File: config.mk
export PLATFORM = asap7
export DESIGN_NAME = evt_engine_stream_merger_flat
export DESIGN_NICKNAME = d
export VERILOG_FILES = /design/src/rtl/evt_engine_stream_merger_if.sv /design/src/rtl/evt_engine_stream_merger.sv /design/src/flat_wrapper.sv
export SDC_FILE = /design/constraint.sdc
export NUM_CORES = 1
export LEC_CHECK = 0
export ABC_AREA = 0
export BUFFER_PORTS_ARGS = -buffer_cell BUFx2_ASAP7_75t_R
export CAP_MARGIN = 20
export CORE_MARGIN = 1
export CORE_UTILIZATION = 30
export CORNER = WC
export CTS_CLUSTER_SIZE = 12
export DETAILED_ROUTE_END_ITERATION = 10
export PLACE_DENSITY = 0.64
export SLEW_MARGIN = 20
export SYNTH_ARGS = -nofsm -noshare
export SYNTH_HDL_FRONTEND = slang
export SYNTH_SLANG_ARGS = --single-unit
File: constraint.sdc
# times in ps, capacitances in fF
create_clock -name clk_i -period 810 [get_ports clk_i]
set_clock_uncertainty 20 [all_clocks]
set_input_delay 81 -clock clk_i [delete_from_list [all_inputs] [get_ports clk_i]]
set_output_delay 81 -clock clk_i [all_outputs]
set_load 5 [all_outputs]
File: src/rtl/evt_engine_stream_merger_if.sv
// Handshake bundle between the N_IN event sources, the merger and the engine router.
// The merger connects through the slave modport and the source/sink side through master.
interface evt_engine_stream_merger_if #(
  parameter int N_IN  = 4,
  parameter int EVT_W = 32
);
  logic [N_IN-1:0]       enable_mask_i;
  logic [N_IN-1:0]       in_valid_i;
  logic [N_IN-1:0]       in_ready_o;
  logic [N_IN*EVT_W-1:0] in_data_i;
  logic                  out_valid_o;
  logic                  out_ready_i;
  logic [EVT_W-1:0]      out_data_o;
  logic                  barrier_o;
  logic                  mismatch_o;
  logic                  busy_o;

  modport master (
    output enable_mask_i, in_valid_i, in_data_i, out_ready_i,
    input  in_ready_o, out_valid_o, out_data_o, barrier_o, mismatch_o, busy_o
  );

  modport slave (
    input  enable_mask_i, in_valid_i, in_data_i, out_ready_i,
    output in_ready_o, out_valid_o, out_data_o, barrier_o, mismatch_o, busy_o
  );
endinterface

File: src/rtl/evt_engine_stream_merger.sv
// Merges N_IN event streams into one engine-bound stream: spikes are interleaved
// round-robin, time/synch events form a barrier across all enabled inputs.
module evt_engine_stream_merger #(
  parameter int N_IN   = 4,
  parameter int EVT_W  = 32,
  parameter int OP_LSB = 28,
  parameter int OP_W   = 4
) (
  input logic clk_i,
  input logic rst_ni,
  evt_engine_stream_merger_if.slave stream
);
  localparam int PTR_W = $clog2(N_IN);

  // Opcode encodings of the engine event stream; only time-class codes matter here.
  localparam logic [OP_W-1:0] EVT_TIME  = OP_W'(5);
  localparam logic [OP_W-1:0] EVT_SYNCH = OP_W'(6);

  typedef enum logic {ARB, SEND} state_e;

  state_e            state;
  logic [PTR_W-1:0]  rr_ptr;
  logic [EVT_W-1:0]  out_data;
  logic              out_valid;
  logic              busy;
  logic              barrier_pulse;
  logic              mismatch_pulse;

  logic [N_IN-1:0]   is_time;
  logic [N_IN-1:0]   eligible_spike;
  logic [OP_W-1:0]   op;
  logic              barrier_ready;
  logic              grant_found;
  logic [PTR_W-1:0]  grant_idx;
  logic [PTR_W-1:0]  next_ptr;
  logic [EVT_W-1:0]  grant_data;
  logic [EVT_W-1:0]  low_data;
  logic              heads_differ;
  logic [N_IN-1:0]   in_ready;
  int                idx;

  always_comb begin
    op             = '0;
    is_time        = '0;
    eligible_spike = '0;
    for (int i = 0; i < N_IN; i++) begin
      op             = stream.in_data_i[i*EVT_W+OP_LSB +: OP_W];
      is_time[i]     = (op == EVT_TIME) || (op == EVT_SYNCH);
      eligible_spike[i] = stream.enable_mask_i[i] & stream.in_valid_i[i] & ~is_time[i];
    end
    barrier_ready = (|stream.enable_mask_i) &&
                    (&(~stream.enable_mask_i | (stream.in_valid_i & is_time)));
  end

  // Descending scan so the smallest offset from rr_ptr is the one that sticks.
  always_comb begin
    grant_found = 1'b0;
    grant_idx   = '0;
    idx         = 0;
    for (int k = N_IN - 1; k >= 0; k--) begin
      idx = int'(rr_ptr) + k;
      if (idx >= N_IN) idx = idx - N_IN;
      if (eligible_spike[idx]) begin
        grant_found = 1'b1;
        grant_idx   = PTR_W'(idx);
      end
    end
    next_ptr = (grant_idx == PTR_W'(N_IN - 1)) ? '0 : grant_idx + PTR_W'(1);
  end

  always_comb begin
    grant_data   = '0;
    low_data     = '0;
    heads_differ = 1'b0;
    for (int i = 0; i < N_IN; i++) begin
      if (PTR_W'(i) == grant_idx) grant_data = stream.in_data_i[i*EVT_W +: EVT_W];
    end
    for (int i = N_IN - 1; i >= 0; i--) begin
      if (stream.enable_mask_i[i]) low_data = stream.in_data_i[i*EVT_W +: EVT_W];
    end
    for (int i = 0; i < N_IN; i++) begin
      if (stream.enable_mask_i[i] && (stream.in_data_i[i*EVT_W +: EVT_W] != low_data))
        heads_differ = 1'b1;
    end
  end

  // Pops are combinational so a source sees its handshake in the grant cycle itself.
  always_comb begin
    in_ready = '0;
    if (state == ARB) begin
      if (grant_found)        in_ready[grant_idx] = 1'b1;
      else if (barrier_ready) in_ready = stream.enable_mask_i;
    end
  end

  always_ff @(posedge clk_i or negedge rst_ni) begin
    if (!rst_ni) begin
      state          <= ARB;
      rr_ptr         <= '0;
      out_data       <= '0;
      out_valid      <= 1'b0;
      busy           <= 1'b0;
      barrier_pulse  <= 1'b0;
      mismatch_pulse <= 1'b0;
    end else begin
      barrier_pulse  <= 1'b0;
      mismatch_pulse <= 1'b0;
      case (state)
        ARB: begin
          if (grant_found) begin
            out_data  <= grant_data;
            rr_ptr    <= next_ptr;
            out_valid <= 1'b1;
            busy      <= 1'b1;
            state     <= SEND;
          end else if (barrier_ready) begin
            out_data       <= low_data;
            barrier_pulse  <= 1'b1;
            mismatch_pulse <= heads_differ;
            out_valid      <= 1'b1;
            busy           <= 1'b1;
            state          <= SEND;
          end
        end
        SEND: begin
          if (stream.out_ready_i) begin
            out_valid <= 1'b0;
            busy      <= 1'b0;
            state     <= ARB;
          end
        end
        default: begin
          out_valid <= 1'b0;
          busy      <= 1'b0;
          state     <= ARB;
        end
      endcase
    end
  end

  assign stream.in_ready_o  = in_ready;
  assign stream.out_valid_o = out_valid;
  assign stream.out_data_o  = out_data;
  assign stream.barrier_o   = barrier_pulse;
  assign stream.mismatch_o  = mismatch_pulse;
  assign stream.busy_o      = busy;
endmodule

File: src/flat_wrapper.sv
// flat-port wrapper written by rule: the top's interface ports become plain ports
module evt_engine_stream_merger_flat 
#(
  parameter int N_IN   = 4,
  parameter int EVT_W  = 32,
  parameter int OP_LSB = 28,
  parameter int OP_W   = 4
)
  (clk_i, rst_ni, stream_enable_mask_i, stream_in_valid_i, stream_in_data_i, stream_out_ready_i, stream_in_ready_o, stream_out_valid_o, stream_out_data_o, stream_barrier_o, stream_mismatch_o, stream_busy_o);
  evt_engine_stream_merger_if #(.N_IN(N_IN), .EVT_W(EVT_W)) stream_i ();
  input logic clk_i;
  input logic rst_ni;
  input wire logic [$bits(stream_i.enable_mask_i)-1:0] stream_enable_mask_i;
  input wire logic [$bits(stream_i.in_valid_i)-1:0] stream_in_valid_i;
  input wire logic [$bits(stream_i.in_data_i)-1:0] stream_in_data_i;
  input wire logic [$bits(stream_i.out_ready_i)-1:0] stream_out_ready_i;
  output wire logic [$bits(stream_i.in_ready_o)-1:0] stream_in_ready_o;
  output wire logic [$bits(stream_i.out_valid_o)-1:0] stream_out_valid_o;
  output wire logic [$bits(stream_i.out_data_o)-1:0] stream_out_data_o;
  output wire logic [$bits(stream_i.barrier_o)-1:0] stream_barrier_o;
  output wire logic [$bits(stream_i.mismatch_o)-1:0] stream_mismatch_o;
  output wire logic [$bits(stream_i.busy_o)-1:0] stream_busy_o;
  assign stream_i.enable_mask_i = stream_enable_mask_i;
  assign stream_i.in_valid_i = stream_in_valid_i;
  assign stream_i.in_data_i = stream_in_data_i;
  assign stream_i.out_ready_i = stream_out_ready_i;
  assign stream_in_ready_o = stream_i.in_ready_o;
  assign stream_out_valid_o = stream_i.out_valid_o;
  assign stream_out_data_o = stream_i.out_data_o;
  assign stream_barrier_o = stream_i.barrier_o;
  assign stream_mismatch_o = stream_i.mismatch_o;
  assign stream_busy_o = stream_i.busy_o;
  evt_engine_stream_merger #(.N_IN(N_IN), .EVT_W(EVT_W), .OP_LSB(OP_LSB), .OP_W(OP_W)) u_core (.clk_i(clk_i), .rst_ni(rst_ni), .stream(stream_i));
endmodule
# After elaboration in Yosys (flattened, before gate mapping)
# Cells that the tools add are included.
# word_totals
output_inout_bits,40
inputBits,139
elab_cells,132
mem_bits_rw,0
romBits,0
latchBits,0
reg_bits,38
memories,0
# op_classes
bitwise_logic,16
shifts,0
reduce_logical,17
div_mod_pow,0
order_cmp,10
n_mux,57
add_sub_neg,8
n_mul,0
n_eq_ne,18
# op_table
cell,count
$mux W32,14
$lt A32 B4 Y1 const B,4
$ne A32 B32 Y1,4
$ge A32 B4 Y1 const B,3
$sub A32 B4 Y32 const B,3
$eq A4 B3 Y1 const B,8
$mux W1,28
$mux W4,3
$mux W2,5
$and A1 B1 Y1,8
$bmux W1 S2,4
$add A2 B2 Y3 const B,2
$logic_and A1 B1 Y1,6
$reduce_and A2 Y1,3
$not A1 Y1,5
$and A4 B4 Y4,1
$eq A2 B2 Y1 const A,2
$logic_or A1 B1 Y1,4
$not A4 Y4,1
$or A4 B4 Y4,1
$pmux W1 S2,2
$reduce_and A4 Y1,1
$reduce_or A4 Y1,1
$sub A2 B3 Y4 const B,1
12 further kinds,12

# Longest topological paths before layout
# Gate-level depths: netlist (run 1).
# logic_depth
depth_word,17
mapped_depth,12
mapped_depth_nobuf,8

# Worst setup path before layout (run 1)
# No wires, ideal clock.
# synth_timing
path_type,input -> output
from,input stream_enable_mask_i[3]
to,output stream_in_ready_o[0]
n_path_buf,3
required_ps,709.0
stages,10
setup_slack_ps,191.9
t_arrival_ps,517.1
cell_sequence,BUFx4f > AND2x2 > OA31x2 > OR5x1 > OA21x2 > NAND2x1 > AND2x2 > BUFx2 > AO32x1 > BUFx2
# synth_via
elab_chain_cells,15
word_cells_on_any_way,35
cone_classes,order compare: 2; mux: 25; bitwise: 4; reduce/logical: 4
# synth_rtl
item,line_no,source
"start, declared",flat_wrapper.sv:13,input wire logic [$bits(stream_i.enable_mask_i)-1:0] stream_enable_mask_i;
$and A1 B1 Y1 (2 in a row),evt_engine_stream_merger.sv:49,eligible_spike[i] = stream.enable_mask_i[i] & stream.in_valid_i[i] & ~is_time[i];
$bmux W1 S2,evt_engine_stream_merger.sv:63,if (eligible_spike[idx]) begin
$mux W1 (implied by the code) (2 in a row),evt_engine_stream_merger.sv:63,
$mux W2 (4 in a row),evt_engine_stream_merger.sv:63,
$lt A2 B3 Y1 (implied by the code) / $ge A2 B1 Y1 (equally long branches),evt_engine_stream_merger.sv:91,if (grant_found) in_ready[grant_idx] = 1'b1;
$logic_and A1 B1 Y1 (implied by the code),evt_engine_stream_merger.sv:91,
$mux W1 (implied by the code),evt_engine_stream_merger.sv:91,
$demux W1 S2,evt_engine_stream_merger.sv:91,
$mux W4 *,evt_engine_stream_merger.sv:91,
$mux W4 *,evt_engine_stream_merger.sv:90,if (state == ARB) begin
"end, declared",flat_wrapper.sv:17,output wire logic [$bits(stream_i.in_ready_o)-1:0] stream_in_ready_o;
# Every way passes the cells marked *; elsewhere a longest branch is shown, timed or not. The select of a mux whose other input is x is not followed.

# Final worst setup path (run 1)
# layout_timing
from,register u_core.rr_ptr[1]
to,output stream_in_ready_o[3]
# layout_via
elab_chain_cells,16
word_cells_on_any_way,42
cone_classes,add/sub: 7; order compare: 6; mux: 28; reduce/logical: 1
# layout_rtl
item,line_no,source
"start, declared",evt_engine_stream_merger.sv:22,logic [PTR_W-1:0] rr_ptr;
"start signal, assigned",evt_engine_stream_merger.sv:112,rr_ptr <= next_ptr;
$add A2 B2 Y3,evt_engine_stream_merger.sv:61,idx = int'(rr_ptr) + k;
$sub A32 B4 Y32 / $ge A32 B4 Y1 (equally long branches),evt_engine_stream_merger.sv:62,if (idx >= N_IN) idx = idx - N_IN;
$mux W32,evt_engine_stream_merger.sv:62,
$bmux W1 S2,evt_engine_stream_merger.sv:63,
$mux W1 (implied by the code) (2 in a row),evt_engine_stream_merger.sv:63,
$mux W2 (4 in a row),evt_engine_stream_merger.sv:63,
$lt A2 B3 Y1 (implied by the code) / $ge A2 B1 Y1 (equally long branches),evt_engine_stream_merger.sv:91,
$logic_and A1 B1 Y1 (implied by the code),evt_engine_stream_merger.sv:91,
$mux W1 (implied by the code),evt_engine_stream_merger.sv:91,
$demux W1 S2,evt_engine_stream_merger.sv:91,
$mux W4 *,evt_engine_stream_merger.sv:91,
$mux W4 *,evt_engine_stream_merger.sv:90,
# Marks and branches as above.

==> results of run 1 <==
-- synth_stat cells, types with 2 or more instances --
library cell / n
AND2x2: 41
AND2x4: 5
AO21x1: 67
AO221x1: 2
AO222x2: 62
AO22x1: 4
AO32x1: 2
AOI211x1: 2
AOI21x1: 5
AOI22x1: 4
BUFx2: 40
BUFx3: 23
BUFx6f: 18
DFFASRHQNx1: 38
INVx1: 133
NAND2x1: 38
NAND3x1: 6
NOR3x1: 2
OA211x2: 34
OA21x2: 5
OA31x2: 4
OAI21x1: 32
OAI22x1: 3
OR3x1: 24
OR4x1: 25
OR5x1: 9
XNOR2x2: 93
-- routing by layer --
layer | wire length (um) | share of wire (%)
M7 | 0 | 0
M6 | 0 | 0
M5 | 158 | 5.3
M4 | 325 | 11
M3 | 1374 | 46
M2 | 1100 | 37
-- state kept, by name, summed over array words and instances (netlist names) --
register	flops
u_core.stream.out_data_o	32
u_core.stream.barrier_o	1
u_core.stream.mismatch_o	1
u_core.state	1
u_core.rr_ptr	2
u_core.stream.out_valid_o	1
-- worst max-delay path: cells and delay by family, from the launching register on --
family / cells / cell delay (ps)
AOI/OAI and AO/OA: 3 / 181
DFF: 1 / 124
buffers and inverters: 2 / 78
and+or+nand+nor: 2 / 151
-- cell families (layout without fill, tap and decap cells) --
logic type                after synthesis  count (layout)  share of synthesized area (%)
AOI/OAI and AO/OA                     227             227                          33.41
buffers and inverters                 216             339                          15.60
other                                   1              38                        0.05039
DFF                                    38              38                          16.59
and+or+nand+nor                       153             153                          17.16
xor gates and xnor gates               93              93                          17.18
-- path summary, 6_finish.rpt --
kind                                                   start                            to  slack [ps]  cells past startpoint
worst min-delay path                      stream_out_ready_i                  u_core.state           4                      3
min in group asynchronous                             rst_ni      u_core.stream.mismatch_o          14                      2
worst max-delay path                        u_core.rr_ptr[1]          stream_in_ready_o[3]          83                      7
max in group asynchronous                             rst_ni                  u_core.state         602                      3
worst min register to register  u_core.stream.out_data_o[30]  u_core.stream.out_data_o[30]          65                      1
worst max register to register                  u_core.state  u_core.stream.out_data_o[13]         176                      6
-- placed cells by master, fill, tap and decap left out, types with 24 or more instances in the layout --
cell type and count:
AND2x2 41, AO21x1 67, AO222x2 62, BUFx2 192
DFFASRHQNx1 38, INVx1 133, NAND2x1 38, OA211x2 34
OAI21x1 32, OR3x1 24, OR4x1 25, TIEHIx1 38
XNOR2x2 93
-- power breakdown --
part	total (mW)	internal (mW)	switching, mW
clock	0.0331	0.0169	0.0162
sequential	0.0940	0.0754	0.0185
combinational	0.244	0.114	0.129
-- final cells by class --
class	instances	area, sq um	share of cell area [%]
multi-input combinational	473	58.82	58.82
timing repair buffer	197	14.65	14.65
sequential	38	14.41	14.41
inverter	134	5.876	5.876
tap	124	3.616	3.616
tie	38	1.662	1.662
clock buffer	8	0.9623	0.9624
==> flow_metrics.env, run 1 <==
export IMPL_outcome="complete, no violations"
export IMPL_critPathCaptureType="primary output"
export IMPL_ys_seq_area_share_pct=16.59
export IMPL_busiest_layer="M2"
export IMPL_cp_start_kind="flop"
export IMPL_placed_cell_area_sq_um=98.88
export IMPL_area_growth_syn_to_layout_pct=15.18
export IMPL_dp_hpwl_um=2371
export IMPL_cp_max_fo=23
export IMPL_clk_pin_slew_ps=39
export IMPL_cts_setup_buffers=0
export IMPL_drtIter0Drc=241
export IMPL_hp_class="in2reg"
export IMPL_cts_sinks=38
export IMPL_fp_dieW_um=19.01
export IMPL_fmax_mhz=1376
export IMPL_ant_nets=0
export IMPL_vdd_drop_max_mv=1.073
export IMPL_viasPerCell=7.797
export IMPL_min_period_over_period_pct=89.71
export IMPL_coreArea_sq_um=283.8
export IMPL_avgSynthCellArea_sq_um=0.1192
export IMPL_synthesis_instances=728
export IMPL_rsz0062_at_grt="false"
export IMPL_use_m3_pct=18.98
export IMPL_slew_headroom_pct=29.19
export IMPL_path_cells="INVx1, AND2x2, AOI22x1, OA211x2, AND2x2, AO21x1, BUFx2"
export IMPL_antenna_cells=0
export IMPL_synth_area_sq_um=86.81
export IMPL_grt_pass1_wl_um=4214
export IMPL_cts_max_path_buffers=2
export IMPL_total_power_mw=0.3708
export IMPL_first_global_vias=7046
export IMPL_drive_gt1_share_pct=50.79
export IMPL_cts_repair_resized=0
export IMPL_power_density_nw_per_um2=3708
export IMPL_dieArea_sq_um=361.4
export IMPL_nets=1026
export IMPL_ys_types=34
export IMPL_drv_slew=0
export IMPL_chipHeight_um=19.01
export IMPL_cts_made_buffers=5
export IMPL_worst_pin_slew_ps=226.6
export IMPL_required_ps=709
export IMPL_pre_cts_ws_ps=93.84
export IMPL_final_cells=1012
export IMPL_synth_top_area_cell="XNOR2x2"
export IMPL_routedWlPerCell_um=2.923
export IMPL_path_class="reg2out"
export IMPL_final_fill_count=1543
export IMPL_grt_max_degree=37
export IMPL_final_cell_area_sq_um=99.99
export IMPL_io_buffers=178
export IMPL_async_flop_share_pct=100.0
export IMPL_rows=62
export IMPL_h_tree_depth=2
export IMPL_cts_hold_buf=2
export IMPL_slowest_stage="DFFASRHQNx1"
export IMPL_place_congestion=0.6271
export IMPL_finalHoldViolations=0
export IMPL_tns_ps=0
export IMPL_grtUsagem4_pct=3.171
export IMPL_setup_viol=0
export IMPL_grt_total_usage_pct=9.666
export IMPL_yosys_most_used_dff="DFFASRHQNx1"
export IMPL_clock_root_buffer="BUFx4"
export IMPL_timing_hold_ws_ps=4.185
export IMPL_final_core_util_pct=35.23
export IMPL_drc=0
export IMPL_overflow=0
export IMPL_fin_ws_ps=83.37
export IMPL_synth_warning_count=1
export IMPL_vias=7891
export IMPL_post_route_min_period_ps=726.6
export IMPL_max_cap_viol_count=0
export IMPL_ys_seq_elements=38
export IMPL_ioPinCount=179
export IMPL_cpMostUsedCell="AND2x2"
export IMPL_synthTopCellsByArea="XNOR2x2, DFFASRHQNx1, AO222x2"
export IMPL_clock_latency_ps=86
export IMPL_yosys_area_top_type_share_pct=17.18
export IMPL_firstDrtPassIters=4
export IMPL_worst_path_largest_cell_delay_ps=124
export IMPL_wl_um=2958
export IMPL_start_util_pct=30.58
export IMPL_p_leak_nw=937.6
export IMPL_cts_tree="built"
export IMPL_grt_use_m2_pct=21.60
export IMPL_worst_endpoint_arrival_ps=626
export IMPL_placed_cells=1002
(Power assumes the default switching activity.)
==> inputs of run 2 (changes only) <==
--- a/constraint.sdc
+++ b/constraint.sdc
@@ -3,4 +3,4 @@
 set_clock_uncertainty 20 [all_clocks]
 set_input_delay 81 -clock clk_i [delete_from_list [all_inputs] [get_ports clk_i]]
 set_output_delay 81 -clock clk_i [all_outputs]
-set_load 5 [all_outputs]
+set_load 0.5 [all_outputs]
==> flow_metrics.env, run 2 (synthesis gave the netlist of run 1 again) <==
export IMPL_outcome="complete, no violations"
export IMPL_p_leak_nw=940.9
export IMPL_pre_cts_ws_ps=103.6
export IMPL_min_period_over_period_pct=86.21
export IMPL_placed_cell_area_sq_um=98.97
export IMPL_critPathCaptureType="primary output"
export IMPL_placed_cells=1004
export IMPL_grt_use_m2_pct=22.08
export IMPL_ioPinCount=179
export IMPL_vias=7985
export IMPL_grt_pass1_wl_um=4318
export IMPL_largest_register_ffs=32
export IMPL_cp_max_fo=20
export IMPL_finalHoldViolations=0
export IMPL_rows=62
export IMPL_cts_made_buffers=5
export IMPL_tns_ps=0
export IMPL_drtIter0Drc=205
export IMPL_final_fill_count=1506
export IMPL_hp_class="in2reg"
export IMPL_fin_ws_ps=111.7
export IMPL_antenna_cells=0
export IMPL_grtUsagem4_pct=2.944
export IMPL_clock_latency_ps=87
export IMPL_max_cap_viol_count=0
export IMPL_drive_gt1_share_pct=51.01
export IMPL_crit_family="compound AO/OA/AOI/OAI gates"
export IMPL_timing_hold_ws_ps=4.111
export IMPL_place_congestion=0.6036
export IMPL_multiInputGateArea_sq_um=58.82
export IMPL_grt_max_degree=37
export IMPL_start_util_pct=30.58
export IMPL_overflow=0
export IMPL_path_buf_inv=2
export IMPL_wl_um=3037
export IMPL_clock_root_buffer="BUFx4"
export IMPL_worst_path_largest_cell_delay_ps=126
export IMPL_grt_total_usage_pct=9.905
export IMPL_final_cell_area_sq_um=100.3
export IMPL_clk_pin_slew_ps=40
export IMPL_dieArea_sq_um=361.4
export IMPL_post_route_min_period_ps=698.3
export IMPL_cts_sinks=38
export IMPL_first_global_vias=7163
export IMPL_coreArea_sq_um=283.8
export IMPL_setup_viol=0
export IMPL_slew_headroom_pct=33.97
export IMPL_viasPerCell=7.859
export IMPL_cts_tree="built"
export IMPL_drv_slew=0
export IMPL_fmax_mhz=1432
export IMPL_required_ps=709
export IMPL_use_m3_pct=19.78
export IMPL_path_class="reg2out"
export IMPL_fp_dieW_um=19.01
export IMPL_cts_max_path_buffers=2
export IMPL_h_tree_depth=2
export IMPL_chipHeight_um=19.01
export IMPL_nets=1030
export IMPL_busiest_layer="M2"
export IMPL_power_density_nw_per_um2=3339
export IMPL_routedWlPerCell_um=2.989
export IMPL_dp_hpwl_um=2416
export IMPL_io_buffers=178
export IMPL_drc=0
export IMPL_final_cells=1016
export IMPL_area_growth_syn_to_layout_pct=15.49
export IMPL_rsz0062_at_grt="false"
export IMPL_final_core_util_pct=35.32
export IMPL_slowest_stage="DFFASRHQNx1"
export IMPL_cpMostUsedCell="AND2x2"
export IMPL_final_common_cell="BUFx2"
export IMPL_firstDrtPassIters=4
export IMPL_final_cell_mix="BUFx2, INVx1, XNOR2x2"
export IMPL_cp_start_kind="flop"
export IMPL_total_power_mw=0.3347
export IMPL_cts_repair_resized=0
export IMPL_worst_pin_slew_ps=211.3
export IMPL_seq_area_sq_um=14.41
export IMPL_vdd_drop_max_mv=0.9407
export IMPL_ant_nets=0
export IMPL_path_cells="INVx1, AND2x2, AOI22x1, OA211x2, AND2x2, AO21x1, BUFx2"
export IMPL_worst_endpoint_arrival_ps=597
run 2: changes by cell type in the layout (fill, tap and decap cells not counted):
| cell | delta |
|---|---|
| BUFx2 | +1 |
| BUFx8 | -1 |
| BUFx6f | -1 |
| BUFx3 | +4 |
| BUFx10 | +1 |
| BUFx5 | -1 |
| INVx3 | +1 |
run 2: worst reg2reg max path: stages (launching register included):
cell	delay (ps)
DFFASRHQNx1	131
INVx1	39
AND2x2	40
AOI22x1	21
OA211x2	99
BUFx6f	71
AND2x2	45
AO21x1	33
AO222x2	62
OA211x2	49
run 2: worst paths after layout:
check	end	startpoint	depth (start not counted)	slack [ps]
min in group asynchronous	u_core.stream.out_data_o[19]	rst_ni	3	18
max reg2reg	u_core.stream.out_data_o[12]	u_core.rr_ptr[1]	9	194
max in group asynchronous	u_core.rr_ptr[0]	rst_ni	4	597
max	stream_in_ready_o[3]	u_core.rr_ptr[1]	7	112
min	u_core.state	stream_out_ready_i	3	4
min reg2reg	u_core.stream.out_data_o[30]	u_core.stream.out_data_o[30]	1	68
run 2: area by class of cell:
type                       count  area share (%)
multi-input combinational    473           58.67
timing repair buffer         201           14.85
sequential                    38           14.37
inverter                     134           5.861
tap                          124           3.607
tie                           38           1.658
clock buffer                   7          0.9162
clock inverter                 1         0.07272
run 2: report_power, final:
| group | total [mW] | leakage [nW] | internal, mW | switching, mW |
|---|---|---|---|---|
| sequential | 0.0930 | 96.2 | 0.0754 | 0.0175 |
| combinational | 0.207 | 827 | 0.113 | 0.0927 |
| clock | 0.0348 | 17.8 | 0.0172 | 0.0175 |
run 2: repair_timing:
action	CTS	global route
hold buffers	4	0
setup buffers	0	0
endpoints found under the hold margin	13	0
run 2: routing by layer:
layer  part of all wire, %  wire (um)
M2                      37       1121
M3                      47       1419
M4                      11        336
M5                     5.2        159
M6                       0          0
M7                       0          0
==> inputs of run 3 (changes only) <==
--- a/config.mk
+++ b/config.mk
@@ -8,6 +8,7 @@
 export ABC_AREA = 0
 export BUFFER_PORTS_ARGS = -buffer_cell BUFx2_ASAP7_75t_R
 export CAP_MARGIN = 20
+export CORE_ASPECT_RATIO = 2
 export CORE_MARGIN = 1
 export CORE_UTILIZATION = 30
 export CORNER = WC
==> flow_metrics.env, run 3 (synthesis gave the netlist of run 1 again) <==
export IMPL_cts_hold_buf=0
export IMPL_grt_max_degree=37
export IMPL_worst_pin_slew_ps=223.1
export IMPL_seq_power_share_pct=27.7
export IMPL_drv_slew=0
export IMPL_final_cell_mix="BUFx2, INVx1, XNOR2x2"
export IMPL_rows=88
export IMPL_placed_cell_area_sq_um=100.2
export IMPL_fp_dieW_um=14.03
export IMPL_switching_share_pct=37.62
export IMPL_cts_tree="built"
export IMPL_dp_hpwl_um=2559
export IMPL_ioPinCount=179
export IMPL_clock_latency_ps=70
export IMPL_largest_register_ffs=32
export IMPL_fmax_mhz=1446
export IMPL_coreArea_sq_um=284.8
export IMPL_drc=0
export IMPL_vias=7710
export IMPL_cts_setup_buffers=0
export IMPL_cts_max_path_buffers=2
export IMPL_drt_m2_wl_um=996
export IMPL_tns_ps=0
export IMPL_netSwitchingPower_mw=0.1265
export IMPL_rsz0062_at_grt="false"
export IMPL_firstDrtPassIters=4
export IMPL_critPathCaptureType="primary output"
export IMPL_combPwrFrac_pct=61.6
export IMPL_dr_wl_m4_um=254
export IMPL_overflow=0
export IMPL_cp_max_fo=20
export IMPL_total_power_mw=0.3363
export IMPL_drive_gt1_share_pct=50.51
export IMPL_intPower_mw=0.2089
export IMPL_dieArea_sq_um=365.5
export IMPL_required_ps=709
export IMPL_setup_viol=0
export IMPL_place_congestion=0.6492
export IMPL_area_growth_syn_to_layout_pct=16.78
export IMPL_grt_pass1_wl_um=4358
export IMPL_min_period_over_period_pct=85.37
export IMPL_finalHoldViolations=0
export IMPL_final_fill_count=1555
export IMPL_antenna_cells=0
export IMPL_grt_total_usage_pct=9.966
export IMPL_outcome="complete, no violations"
export IMPL_cp_start_kind="input port"
export IMPL_final_core_util_pct=35.59
export IMPL_wl_um=3063
export IMPL_cts_sinks=38
export IMPL_viasPerCell=7.280
export IMPL_clock_power_share_pct=10.8
export IMPL_routedWlPerCell_um=2.892
export IMPL_drtIter0Drc=225
export IMPL_clock_root_buffer="BUFx8"
export IMPL_first_global_vias=7196
export IMPL_start_util_pct=30.48
export IMPL_cts_made_buffers=5
export IMPL_h_tree_depth=2
export IMPL_vdd_drop_max_mv=0.7756
export IMPL_placed_cells=1051
export IMPL_cts_repair_resized=0
export IMPL_post_route_min_period_ps=691.5
export IMPL_ant_nets=0
export IMPL_final_cells=1059
export IMPL_wl_m3_um=1585
export IMPL_slew_headroom_pct=30.29
export IMPL_nets=1021
export IMPL_chipHeight_um=26.06
export IMPL_io_buffers=178
export IMPL_path_class="in2out"
export IMPL_final_common_cell="BUFx2"
export IMPL_power_density_nw_per_um2=3318
export IMPL_worst_endpoint_arrival_ps=591
export IMPL_clk_pin_slew_ps=25
export IMPL_p_leak_nw=938.0
export IMPL_final_cell_area_sq_um=101.4
export IMPL_top_layer="M5"
export IMPL_max_cap_viol_count=0
export IMPL_hp_class="in2reg"
run 3: cell count changes in the layout (fill, tap and decap cells not counted), sizes merged:
cell and delta:
BUF -10, INV +1
run 3: path summary, 6_finish.rpt:
path / cells past startpoint / slack [ps] / endpoint / from
min reg2reg: 1 / 68 / u_core.stream.out_data_o[30] / u_core.stream.out_data_o[30]
min: 2 / 2 / u_core.state / stream_out_ready_i
max: 8 / 118 / stream_in_ready_o[3] / stream_in_data_i[124]
max reg2reg: 9 / 191 / u_core.stream.out_data_o[5] / u_core.rr_ptr[1]
min in group asynchronous: 1 / 5 / u_core.stream.out_valid_o / rst_ni
max in group asynchronous: 2 / 623 / u_core.stream.out_data_o[13] / rst_ni
run 3: cell type report:
class / instances / area [sq um] / share of cell area (%)
inverters: 134 / 5.876 / 5.796
clock buffers: 6 / 1.050 / 1.036
repair buffers: 192 / 14.29 / 14.09
well taps: 176 / 5.132 / 5.063
tie cells: 38 / 1.662 / 1.640
multi-input cells: 473 / 58.82 / 58.02
clock inverters: 2 / 0.1458 / 0.1438
flip-flops and latches: 38 / 14.41 / 14.21
run 3: worst max-delay path, stage by stage:
cell and delay (ps):
BUFx2 31, XNOR2x2 67, OA31x2 48, OR5x1 78, OA211x2 104, AND2x2 95, AO21x1 49, BUFx2 31
run 3: power groups by stage:
stage / clock network, mW / registers [mW] / logic, mW
after detailed placement: 0 / 0.0943 / 0.207
after global placement: 0 / 0.0940 / 0.206
final: 0.0362 / 0.0931 / 0.207
after global routing: 0.0378 / 0.0951 / 0.217
after floorplan: 0 / 0.0904 / 0.189
after CTS: 0.0366 / 0.0936 / 0.208
run 3: metal layers:
metal  global-route usage [%]  vias up
M6                          0        0
M4                      2.557      146
M1                          -     2821
M2                      18.71     4194
M3                      21.87      549
M7                          0        -
M5                      5.136        0
run 3: through the flow:
stage | hold slack [ps] | setup WS (ps)
after floorplan | 32.75 | 195.8
after global placement | 71.12 | 106.3
after detailed placement | 70.75 | 104.3
after CTS | 0.6266 | 123.4
after global routing | 1.258 | 107.8
final | 2.034 | 118.5
